`config.mk`:
```
export PLATFORM = ihp-sg13g2
export DESIGN_NAME = nlm_blend_out
export DESIGN_NICKNAME = d
export VERILOG_FILES = /design/src/rtl/nlm_blend_out.sv
export SDC_FILE = /design/constraint.sdc
export NUM_CORES = 1
export LEC_CHECK = 0
export ABC_CLOCK_PERIOD_IN_PS = 3900
export BUFFER_PORTS_ARGS = -buffer_cell sg13g2_buf_2
export CORE_MARGIN = 24
export CORE_UTILIZATION = 40
export DETAILED_ROUTE_END_ITERATION = 8
export PLACE_DENSITY = 0.53
export SETUP_SLACK_MARGIN = 0.05
export SYNTH_ARGS = -nofsm -noshare
export SYNTH_HDL_FRONTEND = slang
export SYNTH_SLANG_ARGS = --single-unit
```
`constraint.sdc`:
```
create_clock -name clk -period 3.9 [get_ports clk]
set_clock_uncertainty 0.1 [all_clocks]
set_input_delay 0.78 -clock clk [delete_from_list [all_inputs] [get_ports clk]]
set_output_delay 0.78 -clock clk [all_outputs]
set_load 0.05 [all_outputs]
```
`src/rtl/nlm_blend_out.sv`:
```
// nlm_blend_out: output stage behind the NLM core.
// Blends the original and denoised pixels with a per-frame strength alpha in 1/16 steps.
// Re-times valid and the line/frame syncs to the blended data.
// Also checks frame geometry against IMAGE_WIDTH x IMAGE_HEIGHT.
// Optional feature macro: NLM_BLEND_DELTA_CLAMP_EN.
//   When defined, the module has a max_delta_i port and an extra stage S0.
//   S0 clamps the denoised pixel to orig +/- max_delta_i.
//   This raises the latency from 2 cycles to 3.
module nlm_blend_out #(
    parameter int DATA_WIDTH   = 12,
    parameter int IMAGE_WIDTH  = 1920,
    parameter int IMAGE_HEIGHT = 1080,
    parameter int CNT_WIDTH    = 12
) (
    input  logic                  clk,
    input  logic                  rst_n,
    input  logic                  valid_i,
    input  logic                  frame_sync_i,
    input  logic                  line_sync_i,
    input  logic [DATA_WIDTH-1:0] pix_original_i,
    input  logic [DATA_WIDTH-1:0] pix_denoise_i,
`ifdef NLM_BLEND_DELTA_CLAMP_EN
    input  logic [DATA_WIDTH-1:0] max_delta_i,
`endif
    input  logic [4:0]            alpha_i,
    output logic [DATA_WIDTH-1:0] pix_o,
    output logic                  valid_o,
    output logic                  line_sync_o,
    output logic                  frame_sync_o,
    output logic                  geom_err_o
);

    localparam int PW = DATA_WIDTH + 5;
    localparam int SW = DATA_WIDTH + 6;
    localparam logic [CNT_WIDTH-1:0] W_C   = CNT_WIDTH'(IMAGE_WIDTH);
    localparam logic [CNT_WIDTH-1:0] H_C   = CNT_WIDTH'(IMAGE_HEIGHT);
    localparam logic [CNT_WIDTH-1:0] ONE_C = {{(CNT_WIDTH-1){1'b0}}, 1'b1};

    // Alpha above 16 would make the (16 - a) weight wrap, so it is limited to 16.
    function automatic logic [4:0] clamp_alpha(input logic [4:0] a);
        if (a > 5'd16) begin
            return 5'd16;
        end else begin
            return a;
        end
    endfunction

    // Counters stick at all-ones instead of wrapping, so a runaway line or frame stays detectable.
    function automatic logic [CNT_WIDTH-1:0] sat_inc(input logic [CNT_WIDTH-1:0] v);
        if (v == {CNT_WIDTH{1'b1}}) begin
            return v;
        end else begin
            return v + ONE_C;
        end
    endfunction

`ifdef NLM_BLEND_DELTA_CLAMP_EN
    // Limits den to the range [orig - delta, orig + delta].
    // Both bounds are saturated to the range of the pixel.
    function automatic logic [DATA_WIDTH-1:0] clamp_delta(input logic [DATA_WIDTH-1:0] orig,
                                                          input logic [DATA_WIDTH-1:0] den,
                                                          input logic [DATA_WIDTH-1:0] delta);
        logic [DATA_WIDTH:0]   hi_ext;
        logic [DATA_WIDTH-1:0] lo;
        logic [DATA_WIDTH-1:0] hi;
        hi_ext = {1'b0, orig} + {1'b0, delta};
        if (hi_ext[DATA_WIDTH]) begin
            hi = {DATA_WIDTH{1'b1}};
        end else begin
            hi = hi_ext[DATA_WIDTH-1:0];
        end
        if (orig > delta) begin
            lo = orig - delta;
        end else begin
            lo = {DATA_WIDTH{1'b0}};
        end
        if (den < lo) begin
            return lo;
        end else if (den > hi) begin
            return hi;
        end else begin
            return den;
        end
    endfunction
`endif

    logic [4:0]            alpha_act_q;
    logic [4:0]            alpha_in_s;
    logic                  s1_en_s;
    logic                  s1_ls_s;
    logic                  s1_fs_s;
    logic [DATA_WIDTH-1:0] s1_orig_s;
    logic [DATA_WIDTH-1:0] s1_den_s;
    logic [4:0]            s1_alpha_s;
    logic [PW-1:0]         p_o_q;
    logic [PW-1:0]         p_d_q;
    logic                  v1_q;
    logic                  ls1_q;
    logic                  fs1_q;
    logic [SW-1:0]         sum_s;
    logic [DATA_WIDTH-1:0] pix_q;
    logic                  valid_q;
    logic                  ls_q;
    logic                  fs_q;
    logic [CNT_WIDTH-1:0]  col_q;
    logic [CNT_WIDTH-1:0]  col_d;
    logic [CNT_WIDTH-1:0]  row_q;
    logic [CNT_WIDTH-1:0]  row_d;
    logic                  err_q;
    logic                  err_d;
    logic                  first_q;
    logic                  first_d;

    // The frame-start pixel uses the freshly loaded alpha; every other pixel uses the shadow.
    always_comb begin
        alpha_in_s = alpha_act_q;
        if (valid_i && frame_sync_i) begin
            alpha_in_s = clamp_alpha(alpha_i);
        end else begin
            alpha_in_s = alpha_act_q;
        end
    end

    // Shadow alpha: it changes only at a valid frame start, so one frame never mixes strengths.
    always_ff @(posedge clk or negedge rst_n) begin
        if (!rst_n) begin
            alpha_act_q <= 5'd16;
        end else if (valid_i && frame_sync_i) begin
            alpha_act_q <= clamp_alpha(alpha_i);
        end else begin
            alpha_act_q <= alpha_act_q;
        end
    end

`ifdef NLM_BLEND_DELTA_CLAMP_EN
    logic                  v0_q;
    logic                  ls0_q;
    logic                  fs0_q;
    logic [DATA_WIDTH-1:0] orig0_q;
    logic [DATA_WIDTH-1:0] den0_q;
    logic [4:0]            alpha0_q;

    // S0: clamps den around orig.
    // Alpha travels along because it was already resolved at the input.
    always_ff @(posedge clk or negedge rst_n) begin
        if (!rst_n) begin
            v0_q     <= 1'b0;
            ls0_q    <= 1'b0;
            fs0_q    <= 1'b0;
            orig0_q  <= {DATA_WIDTH{1'b0}};
            den0_q   <= {DATA_WIDTH{1'b0}};
            alpha0_q <= 5'd16;
        end else begin
            v0_q  <= valid_i;
            ls0_q <= line_sync_i & valid_i;
            fs0_q <= frame_sync_i & valid_i;
            if (valid_i) begin
                orig0_q  <= pix_original_i;
                den0_q   <= clamp_delta(pix_original_i, pix_denoise_i, max_delta_i);
                alpha0_q <= alpha_in_s;
            end else begin
                orig0_q  <= orig0_q;
                den0_q   <= den0_q;
                alpha0_q <= alpha0_q;
            end
        end
    end

    // S1 is fed by the clamp stage.
    always_comb begin
        s1_en_s    = v0_q;
        s1_ls_s    = ls0_q;
        s1_fs_s    = fs0_q;
        s1_orig_s  = orig0_q;
        s1_den_s   = den0_q;
        s1_alpha_s = alpha0_q;
    end
`else
    // S1 is fed directly by the ports; syncs count only together with valid.
    always_comb begin
        s1_en_s    = valid_i;
        s1_ls_s    = line_sync_i & valid_i;
        s1_fs_s    = frame_sync_i & valid_i;
        s1_orig_s  = pix_original_i;
        s1_den_s   = pix_denoise_i;
        s1_alpha_s = alpha_in_s;
    end
`endif

    // S1: weighted products.
    // Data holds during bubbles; the valid and sync flags always advance.
    always_ff @(posedge clk or negedge rst_n) begin
        if (!rst_n) begin
            v1_q  <= 1'b0;
            ls1_q <= 1'b0;
            fs1_q <= 1'b0;
            p_o_q <= {PW{1'b0}};
            p_d_q <= {PW{1'b0}};
        end else begin
            v1_q  <= s1_en_s;
            ls1_q <= s1_ls_s;
            fs1_q <= s1_fs_s;
            if (s1_en_s) begin
                p_o_q <= PW'(s1_orig_s) * PW'(5'd16 - s1_alpha_s);
                p_d_q <= PW'(s1_den_s) * PW'(s1_alpha_s);
            end else begin
                p_o_q <= p_o_q;
                p_d_q <= p_d_q;
            end
        end
    end

    // Round to nearest.
    // The weights sum to 16, so the shifted result always fits in DATA_WIDTH bits.
    always_comb begin
        sum_s = SW'(p_o_q) + SW'(p_d_q) + SW'(8);
    end

    // S2: registered outputs; pix_o holds its last value across bubbles.
    always_ff @(posedge clk or negedge rst_n) begin
        if (!rst_n) begin
            valid_q <= 1'b0;
            ls_q    <= 1'b0;
            fs_q    <= 1'b0;
            pix_q   <= {DATA_WIDTH{1'b0}};
        end else begin
            valid_q <= v1_q;
            ls_q    <= ls1_q;
            fs_q    <= fs1_q;
            if (v1_q) begin
                pix_q <= DATA_WIDTH'(sum_s >> 4);
            end else begin
                pix_q <= pix_q;
            end
        end
    end

    // Geometry next state.
    // Line and frame length are checked when the next sync arrives.
    // No check is made before the first frame start after reset.
    always_comb begin
        col_d   = col_q;
        row_d   = row_q;
        err_d   = err_q;
        first_d = first_q;
        if (valid_i) begin
            if (frame_sync_i) begin
                if (!first_q && ((row_q != H_C) || (col_q != W_C))) begin
                    err_d = 1'b1;
                end else begin
                    err_d = err_q;
                end
                first_d = 1'b0;
                col_d   = ONE_C;
                row_d   = ONE_C;
            end else if (line_sync_i) begin
                if (!first_q && (col_q != W_C)) begin
                    err_d = 1'b1;
                end else begin
                    err_d = err_q;
                end
                col_d = ONE_C;
                row_d = sat_inc(row_q);
            end else begin
                col_d = sat_inc(col_q);
            end
        end else begin
            col_d = col_q;
        end
    end

    // Geometry state; the error flag is sticky until the next reset.
    always_ff @(posedge clk or negedge rst_n) begin
        if (!rst_n) begin
            col_q   <= {CNT_WIDTH{1'b0}};
            row_q   <= {CNT_WIDTH{1'b0}};
            err_q   <= 1'b0;
            first_q <= 1'b1;
        end else begin
            col_q   <= col_d;
            row_q   <= row_d;
            err_q   <= err_d;
            first_q <= first_d;
        end
    end

    assign pix_o        = pix_q;
    assign valid_o      = valid_q;
    assign line_sync_o  = ls_q;
    assign frame_sync_o = fs_q;
    assign geom_err_o   = err_q;

endmodule
```
`ihp-sg13g2_excerpts/config.mk`:
```
# Excerpt of ihp-sg13g2/config.mk
# A value set with ?= is a default, which the design's own settings replace.
export DONT_USE_CELLS += \
sg13g2_lgcp_1 \
sg13g2_sighold \
sg13g2_slgcp_1 \
sg13g2_dfrbp_2
export IO_PLACER_V ?= Metal2
export IO_PLACER_H ?= Metal3
export CORE_MARGIN ?= 17.5
export PLACE_DENSITY ?= 0.65
export MIN_ROUTING_LAYER    ?= Metal2
export MAX_ROUTING_LAYER    ?= Metal5
```
`ihp-sg13g2_excerpts/tech.lef`:
```
# Excerpt of ihp-sg13g2/lef/sg13g2_tech.lef
LAYER Metal2
  TYPE ROUTING ;
  DIRECTION VERTICAL ;
  PITCH 0.48 ;
  WIDTH 0.20 ;
END Metal2
LAYER Metal3
  TYPE ROUTING ;
  DIRECTION HORIZONTAL ;
  PITCH 0.42 ;
  WIDTH 0.20 ;
END Metal3
LAYER Metal4
  TYPE ROUTING ;
  DIRECTION VERTICAL ;
  PITCH 0.48 ;
  WIDTH 0.20 ;
END Metal4
LAYER Metal5
  TYPE ROUTING ;
  DIRECTION HORIZONTAL ;
  PITCH 0.42 ;
  WIDTH 0.20 ;
END Metal5
# Excerpt of ihp-sg13g2/lef/sg13g2_stdcell.lef
SITE CoreSite
  CLASS CORE ;
  SIZE 0.48 BY 3.78 ;
END CoreSite
```
`ihp-sg13g2_excerpts/setRC.tcl`:
```
# Excerpt of ihp-sg13g2/setRC.tcl
# kohm/um and pF/um, for estimates until the routed wires are extracted.
set_layer_rc -layer Metal2 -resistance 2.53519E-03 -capacitance 1.69121E-04
set_layer_rc -layer Metal3 -resistance 1.54329E-03 -capacitance 1.82832E-04
set_layer_rc -layer Metal4 -resistance 6.31424E-04 -capacitance 1.66454E-04
set_layer_rc -layer Metal5 -resistance 6.84051E-04 -capacitance 8.57431E-05
set_wire_rc -signal -resistance 2.07259E-03 -capacitance 1.73072E-04
set_wire_rc -clock -resistance 2.48603E-03 -capacitance 1.44812E-04
```
`ihp-sg13g2_excerpts/cells.lib`:
```
/* Excerpt of the cell library that the flow read, with its values unchanged. Cells: for some kinds
   of gate, the type with the most total area after synthesis. It also covers part of the worst
   setup path after synthesis. Delay tables are given for some arcs of that path. Where several
   tables fit an arc's edges, the slowest sets its delay; tables that set no delay on this path are
   left out. Other cells, attributes and tables are omitted. */
/* ihp-sg13g2/lib/sg13g2_stdcell_typ_1p20V_25C.lib */
library (sg13g2_stdcell_typ_1p20V_25C) {
  delay_model : table_lookup;
  capacitive_load_unit (1,pf);
  leakage_power_unit : "1pW";
  time_unit : "1ns";
  voltage_unit : "1V";
  nom_temperature : 25;
  nom_voltage : 1.2;
  operating_conditions (sg13g2_stdcell_typ_1p20V_25C) {
    process : 1;
    temperature : 25;
    voltage : 1.2;
  }
  lu_table_template (TIMING_DELAY_7x7ds1) {
    variable_1 : input_net_transition;
    variable_2 : total_output_net_capacitance;
  }
  cell (sg13g2_a21o_1) {
    area : 12.7008;
    pin (X) {
      direction : "output";
      function : "((A1*A2)+B1)";
      timing () {
        related_pin : "A1";
        timing_sense : positive_unate;
        timing_type : combinational;
        when : "!B1";
        cell_fall (TIMING_DELAY_7x7ds1) {
          index_1 ("0.0186, 0.0966, 0.174, 0.3294, 0.6408, 1.263, 2.5074");
          index_2 ("0.001, 0.0234, 0.039, 0.0648, 0.108, 0.18, 0.3");
          values ( \
            "0.0920313, 0.15567, 0.191379, 0.249237, 0.345431, 0.50541, 0.771917", \
            "0.121914, 0.18623, 0.222115, 0.27992, 0.376049, 0.536137, 0.802504", \
            "0.142003, 0.208081, 0.244239, 0.302252, 0.39852, 0.558587, 0.824769", \
            "0.171254, 0.24099, 0.277612, 0.336056, 0.432499, 0.592608, 0.85904", \
            "0.209216, 0.28636, 0.324124, 0.382978, 0.479533, 0.63979, 0.906487", \
            "0.254496, 0.345753, 0.386177, 0.447115, 0.543385, 0.703412, 0.970003", \
            "0.310362, 0.422948, 0.468375, 0.53322, 0.633791, 0.795325, 1.06228" \
          );
        }
      }
    }
    pin (A1) {
      direction : "input";
      capacitance : 0.00271758;
      rise_capacitance : 0.00270998;
      fall_capacitance : 0.00272519;
    }
    pin (A2) {
      direction : "input";
      capacitance : 0.00280734;
      rise_capacitance : 0.00285139;
      fall_capacitance : 0.00276328;
    }
    pin (B1) {
      direction : "input";
      capacitance : 0.00263163;
      rise_capacitance : 0.00269596;
      fall_capacitance : 0.00256731;
    }
  }
  cell (sg13g2_and3_1) {
    area : 12.7008;
    pin (X) {
      direction : "output";
      function : "(A*B*C)";
      timing () {
        related_pin : "B";
        timing_sense : positive_unate;
        timing_type : combinational;
        cell_fall (TIMING_DELAY_7x7ds1) {
          index_1 ("0.0186, 0.0966, 0.174, 0.3294, 0.6408, 1.263, 2.5074");
          index_2 ("0.001, 0.0234, 0.039, 0.0648, 0.108, 0.18, 0.3");
          values ( \
            "0.0656577, 0.1233, 0.158554, 0.216025, 0.312122, 0.472035, 0.738394", \
            "0.102498, 0.161188, 0.196473, 0.254147, 0.350312, 0.510173, 0.776378", \
            "0.126763, 0.187159, 0.222501, 0.280332, 0.376346, 0.536444, 0.802641", \
            "0.161503, 0.22569, 0.261164, 0.319097, 0.415339, 0.575236, 0.841622", \
            "0.20901, 0.28044, 0.316142, 0.374215, 0.47055, 0.62985, 0.896479", \
            "0.266823, 0.351106, 0.388785, 0.446504, 0.542639, 0.702145, 0.968107", \
            "0.333945, 0.437544, 0.479415, 0.539161, 0.636429, 0.795597, 1.06211" \
          );
        }
      }
    }
    pin (A) {
      direction : "input";
      capacitance : 0.00253572;
      rise_capacitance : 0.0025286;
      fall_capacitance : 0.00254283;
    }
    pin (B) {
      direction : "input";
      capacitance : 0.00251441;
      rise_capacitance : 0.00255653;
      fall_capacitance : 0.00247229;
    }
    pin (C) {
      direction : "input";
      capacitance : 0.00252248;
      rise_capacitance : 0.00257661;
      fall_capacitance : 0.00246835;
    }
  }
  cell (sg13g2_buf_1) {
    area : 7.2576;
    pin (X) {
      direction : "output";
      function : "A";
      timing () {
        related_pin : "A";
        timing_sense : positive_unate;
        timing_type : combinational;
        cell_fall (TIMING_DELAY_7x7ds1) {
          index_1 ("0.0186, 0.0966, 0.174, 0.3294, 0.6408, 1.263, 2.5074");
          index_2 ("0.001, 0.0234, 0.039, 0.0648, 0.108, 0.18, 0.3");
          values ( \
            "0.0526983, 0.107891, 0.142774, 0.200168, 0.296146, 0.455843, 0.722237", \
            "0.0854813, 0.142136, 0.177085, 0.234525, 0.330515, 0.491617, 0.756459", \
            "0.105421, 0.163464, 0.198522, 0.256115, 0.352066, 0.511884, 0.778005", \
            "0.132725, 0.194589, 0.229552, 0.287209, 0.383192, 0.54323, 0.809102", \
            "0.16867, 0.237272, 0.27227, 0.32979, 0.425438, 0.585066, 0.851331", \
            "0.212305, 0.292907, 0.329177, 0.387075, 0.482603, 0.641712, 0.908017", \
            "0.262584, 0.362418, 0.402889, 0.463657, 0.559591, 0.719389, 0.985341" \
          );
        }
      }
    }
    pin (A) {
      direction : "input";
      capacitance : 0.00226339;
      rise_capacitance : 0.00229273;
      fall_capacitance : 0.00223405;
    }
  }
  cell (sg13g2_dfrbpq_1) {
    area : 48.9888;
    cell_leakage_power : 510.516;
    pin (Q) {
      direction : "output";
      function : "IQ";
    }
    pin (CLK) {
      direction : "input";
      capacitance : 0.00276968;
      rise_capacitance : 0.00296935;
      fall_capacitance : 0.00253673;
    }
    pin (D) {
      direction : "input";
      capacitance : 0.00141962;
      rise_capacitance : 0.00140953;
      fall_capacitance : 0.00142972;
    }
    pin (RESET_B) {
      direction : "input";
      capacitance : 0.00508666;
      rise_capacitance : 0.00509659;
      fall_capacitance : 0.00507838;
    }
    ff (IQ,IQN) {
      clear : "RESET_B'";
      clocked_on : "CLK";
      next_state : "D";
    }
  }
  cell (sg13g2_nand2_1) {
    area : 7.2576;
    cell_leakage_power : 81.2456;
    pin (Y) {
      direction : "output";
      function : "!(A*B)";
    }
    pin (A) {
      direction : "input";
      capacitance : 0.00288593;
      rise_capacitance : 0.00292764;
      fall_capacitance : 0.00284422;
    }
    pin (B) {
      direction : "input";
      capacitance : 0.00297812;
      rise_capacitance : 0.00309603;
      fall_capacitance : 0.0028602;
    }
  }
  cell (sg13g2_o21ai_1) {
    area : 9.072;
    cell_leakage_power : 126.64;
    pin (Y) {
      direction : "output";
      function : "!((A1+A2)*B1)";
    }
    pin (A1) {
      direction : "input";
      capacitance : 0.00337155;
      rise_capacitance : 0.00346418;
      fall_capacitance : 0.00327892;
    }
    pin (A2) {
      direction : "input";
      capacitance : 0.0033406;
      rise_capacitance : 0.00352754;
      fall_capacitance : 0.00315366;
    }
    pin (B1) {
      direction : "input";
      capacitance : 0.00320963;
      rise_capacitance : 0.00329962;
      fall_capacitance : 0.00311964;
    }
  }
  cell (sg13g2_xnor2_1) {
    area : 14.5152;
    cell_leakage_power : 194.767;
    pin (Y) {
      direction : "output";
      function : "!(A^B)";
    }
    pin (A) {
      direction : "input";
      capacitance : 0.00562179;
      rise_capacitance : 0.00565498;
      fall_capacitance : 0.0055886;
    }
    pin (B) {
      direction : "input";
      capacitance : 0.00508831;
      rise_capacitance : 0.00510961;
      fall_capacitance : 0.00506701;
    }
  }
}
```
==> Use of the excerpt's cells after synthesis <==
{ "synth_cell_usage": {"columns": ["lib_cell", "count", "area_um2"], "rows": [
  ["dfrbpq_1", 81, 3968.1],
  ["xnor2_1", 135, 1959.6],
  ["nand2_1", 201, 1458.8],
  ["o21ai_1", 157, 1424.3],
  ["buf_1", 144, 1045.1],
  ["a21o_1", 38, 482.6],
  ["and3_1", 15, 190.5],
  ["other types (33)", 906, 9565.3],
  ["total", 1677, 20094.3]
]} }

==> Cell delays on the worst setup path before layout <==
Ideal clock, no wire load.
{ "synth_path_start": {"path_type": "input to register", "port_arrival_ns": 0.7800} }
{ "synth_arcs": {"columns": ["lib_cell", "arc", "edges", "in_slew_ns", "fanout", "load_pF", "cell_delay_ns", "out_arrival_ns"], "rows": [
  ["buf_8", "A->X", "rise->rise", 0.0000, 9, 0.0276, 0.0572, 0.8372],
  ["nand2_2", "B->Y", "rise->fall", 0.0264, 1, 0.0084, 0.0523, 0.8895],
  ["buf_8", "A->X", "fall->fall", 0.0388, 7, 0.0664, 0.0958, 0.9852],
  ["inv_16", "A->Y", "fall->rise", 0.0406, 9, 0.0415, 0.0314, 1.0167],
  ["mux2_2", "S->X", "rise->fall", 0.0235, 1, 0.0084, 0.1748, 1.1915],
  ["buf_8", "A->X", "fall->fall", 0.0449, 10, 0.0496, 0.0928, 1.2843],
  ["nand4_1", "C->Y", "fall->rise", 0.0347, 1, 0.0027, 0.0448, 1.3291],
  ["buf_2", "A->X", "rise->rise", 0.0375, 4, 0.0119, 0.0819, 1.4110],
  ["nand2_1", "B->Y", "rise->fall", 0.0368, 1, 0.0036, 0.0517, 1.4627],
  ["buf_4", "A->X", "fall->fall", 0.0413, 8, 0.0220, 0.0880, 1.5506],
  ["or4_1", "A->X", "fall->fall", 0.0324, 1, 0.0022, 0.1957, 1.7464],
  ["buf_1", "A->X", "fall->fall", 0.0397, 3, 0.0082, 0.0795, 1.8259],
  ["a21o_1", "B1->X", "fall->fall", 0.0360, 2, 0.0055, 0.1104, 1.9363],
  ["and3_1", "B->X", "fall->fall", 0.0350, 1, 0.0026, 0.0775, 2.0137],
  ["buf_2", "A->X", "fall->fall", 0.0233, 3, 0.0090, 0.0740, 2.0877],
  ["nor2_1", "B->Y", "fall->rise", 0.0275, 1, 0.0056, 0.0659, 2.1536],
  ["xnor2_1", "A->Y", "rise->rise", 0.0703, 2, 0.0080, 0.1148, 2.2684],
  ["xnor2_1", "A->Y", "rise->rise", 0.1041, 3, 0.0117, 0.1491, 2.4175],
  ["xor2_1", "A->X", "rise->rise", 0.1369, 3, 0.0113, 0.1830, 2.6005],
  ["nand3_1", "C->Y", "rise->fall", 0.1279, 1, 0.0036, 0.1062, 2.7067],
  ["buf_4", "A->X", "fall->fall", 0.0620, 6, 0.0202, 0.0967, 2.8034],
  ["a21o_1", "A1->X", "fall->fall", 0.0317, 2, 0.0090, 0.1199, 2.9233],
  ["nor4_2", "B->Y", "fall->rise", 0.0450, 1, 0.0026, 0.1244, 3.0477],
  ["or3_1", "B->X", "rise->rise", 0.0913, 1, 0.0014, 0.0994, 3.1471]
]} }
{ "synth_path_end": {"arrival_time_ns": 3.1471, "required_time_ns": 3.6843, "setup_slack_ns": 0.5372} }

==> results.cfg <==
[setup_path]
crit_end = p_o_q[14]
path_class = in -> reg
cp-start-kind = input port
cp-startpoint = valid_i
crit_fanout = 8
rrSetupSlack_ps = 930
end_kind = register
critPathRequiredTime_ps = 3990
r2r_cells = 19
worstReg2RegEnd = p_o_q[14]
reg2reg_from = alpha_act_q[0]
arrival_ps = 3630

[power_and_ir_drop]
pwr-share-seq = 0.300
p_leak_nw = 1840
intPower_mw = 3.33
power.switching_mw = 2.10
power_density_mw_per_mm2 = 261
power.clock.fraction = 0.170
vdd_drop_max_mv = 7.23
switching_share = 0.386
combPwrFrac = 0.530

[clock_tree]
cts_tree = built
htreeDepth = 4
clock_path_buffers = 2
path_clk_slew_ps = 30
clockRootBuffer = buf_8
clk_latency_ps = 300
cts_hold_buf = 0
post-cts-setup-buffers = 0
cts.sinks = 81
numCtsBuffers = 17
cts_resized = 0

[detailed_routing]
drc = 0
vias = 11296
via_per_inst = 6.50
drt_iter0_drc = 749
ant_nets = 0
dr.max_layer_used = Metal5
totalWireLength_um = 44000
wl_metal2_um = 21600
wl_metal3_um = 20800
wl_per_cell_um = 25.3
firstDrtPassIters = 5
wl_metal4_um = 1370

[synthesis]
yosysUniqueCellTypes = 40
syn_inst = 1677
netlist_area_mm2 = 0.0201
syn_nets = 1711
synth-xor-area-share = 0.135
synthMuxAreaShare = 0.0391
postSynthRegisterBits = 81
synth_compound_area_frac = 0.204
avgSynthCellArea_um2 = 12.0
seq_area_frac_synth = 0.197
ys_warn_count = 1
synthSimpleGateAreaFrac = 0.301
synth_comb_area_leader = simple AND/OR/NAND/NOR gates

[sta]
setup_violations = 0
timing.final.crit_share = 0.907
period_needed_ps = 3540
fanout_violations = 1
timing.setup.tns_ps = 0
worstMarginPinSlew_ps = 377
finalWorstSetupSlack_ps = 361
slew-limit-headroom = 0.849
fmax_ghz = 0.283
rsz0062_at_grt = no
final-hold-violation-count = 0
drv_slew = 0

[global_route]
grt.overflow.total = 0
grtUsageTotal = 0.0787
grt_max_degree = 17
antenna_found_initial = 0
grt_pass1_wl_um = 70200
grt_pass1_vias = 11390

[placement]
preCtsSetupSlack_ps = 48.9
io_buffer_count = 49
hpwl_um = 36000
gp_congestion = 0.485

[finish]
utilization = 0.424
nFillCells = 3192
fin_nets = 1759
antenna_cells = 0
syn_to_final_growth_pct = 3.57
final_layout_size_suffix_gt1_frac = 0.0633

[floorplan]
start_util = 0.410
core_area_mm2 = 0.0490
die_y_um = 272
die-width_um = 272
taps = 0
fp-row-count = 58
die_area_mm2 = 0.0741
io_pins = 50

[min_path]
hp-class = reg -> reg

[status]
status = finished with violations
violations = fanout limit

[job]
drv_cap = 0
-- cell usage in the layout (no fill, tap or decap), types with 16 or more instances in the layout --
cell | Yosys | layout
nand2_1 | 201 | 201
buf_1 | 144 | 163
o21ai_1 | 157 | 157
nor2_1 | 142 | 142
xnor2_1 | 135 | 135
a21oi_1 | 114 | 114
dfrbpq_1 | 81 | 81
inv_1 | 60 | 75
nand3_1 | 70 | 70
buf_2 | 27 | 63
a22oi_1 | 53 | 53
and2_1 | 52 | 52
xor2_1 | 52 | 52
nand4_1 | 50 | 50
mux2_1 | 39 | 39
a21o_1 | 38 | 38
a221oi_1 | 37 | 37
nand2b_1 | 34 | 34
nor3_1 | 30 | 30
or2_1 | 25 | 25
nor4_1 | 21 | 21
nor2b_1 | 18 | 18
buf_16 | 3 | 16
-- registers in the layout (all words and copies together) (netlist names) --
signal and cells:
alpha_act_q 5, col_q 12, first_q 1, frame_sync_o 1
fs1_q 1, geom_err_o 1, line_sync_o 1, ls1_q 1
p_d_q 16, p_o_q 16, pix_o 12, row_q 12
v1_q 1, valid_o 1
-- routing by layer --
layer | up-vias | GRT usage
Metal1 | 5863 | -
Metal2 | 5193 | 0.182
Metal3 | 228 | 0.133
Metal4 | 12 | 0.00257
Metal5 | - | 0.00126
-- cells in the mapped netlist (all sizes together) --
| cell type | number | area (um^2) |
|---|---|---|
| a21o | 38 | 483 |
| a21oi | 117 | 1080 |
| a221oi | 37 | 537 |
| a22oi | 53 | 575 |
| and2 | 52 | 472 |
| and3 | 15 | 191 |
| and4 | 11 | 160 |
| buf | 205 | 2040 |
| dfrbpq | 81 | 3970 |
| inv | 66 | 441 |
| mux2 | 41 | 748 |
| mux4 | 1 | 38.1 |
| nand2 | 205 | 1500 |
| nand2b | 34 | 308 |
| nand3 | 70 | 635 |
| nand3b | 5 | 63.5 |
| nand4 | 50 | 544 |
| nor2 | 143 | 1040 |
| nor2b | 18 | 163 |
| nor3 | 32 | 305 |
| nor4 | 25 | 316 |
| o21ai | 157 | 1420 |
| or2 | 25 | 227 |
| or3 | 5 | 63.5 |
| or4 | 4 | 58.1 |
| xnor2 | 135 | 1960 |
| xor2 | 52 | 755 |
-- power by group through the flow --
stage	Combinational (mW)	Clock [mW]	Sequential (mW)
finish	2.88	0.923	1.63
CTS	2.88	0.942	1.64
global placement	2.84	0	1.65
floorplan	2.41	0	1.61
global route	3.23	0.979	1.66
detailed placement	2.88	0	1.65
-- critical path, cell delays in order --
cell and delay [ps]:
buf_2 80, nand2_2 70, buf_8 100, inv_16 30
mux2_2 260, inv_8 50, buf_2 130, buf_1 150
nand2_2 100, and4_1 100, nor4_1 180, buf_1 180
a21o_1 100, a22oi_1 90, xnor2_1 130, xnor2_1 130
xor2_1 180, and3_1 160, nand3_1 200, a21o_1 180
nor4_2 130, or3_1 100
-- worst min path at each step --
stage	startpoint	endpoint	slack [ps]	depth (start not counted)
final	fs1_q	frame_sync_o	90	0
after global routing	fs1_q	frame_sync_o	90	0
after CTS	fs1_q	frame_sync_o	90	0
after detailed placement	fs1_q	frame_sync_o	80	0
after global placement	ls1_q	line_sync_o	90	0
after floorplan	fs1_q	frame_sync_o	80	0
-- through the flow --
stage,std cells,total power [mW],area [um^2],hold slack (ps)
floorplan,1677,4.02,20100,83.6
global placement,1706,4.49,20000,85.1
finish,1738,5.43,20800,91.5
global route,1738,5.87,20800,94.0
detailed placement,1706,4.52,20000,84.2
CTS,1738,5.46,20800,91.3
-- cells by family (layout without fill, tap and decap cells) --
family	Yosys count	after routing
AOI/OAI and AO/OA	402	402
xor gates and xnor gates	187	187
buffers and inverters	271	332
DFF	81	81
muxes	42	42
and+or+nand+nor	694	694
-- final cells by class --
| class | instances | area, um^2 | area share |
|---|---|---|---|
| clock buffers | 17 | 749 | 0.0360 |
| clock inverters | 15 | 81.6 | 0.00392 |
| inverters | 66 | 441 | 0.0212 |
| multi-input cells | 1325 | 13600 | 0.656 |
| flip-flops and latches | 81 | 3970 | 0.191 |
| repair buffers | 234 | 1930 | 0.0925 |
Note: power is estimated with default switching activity, not from simulation.
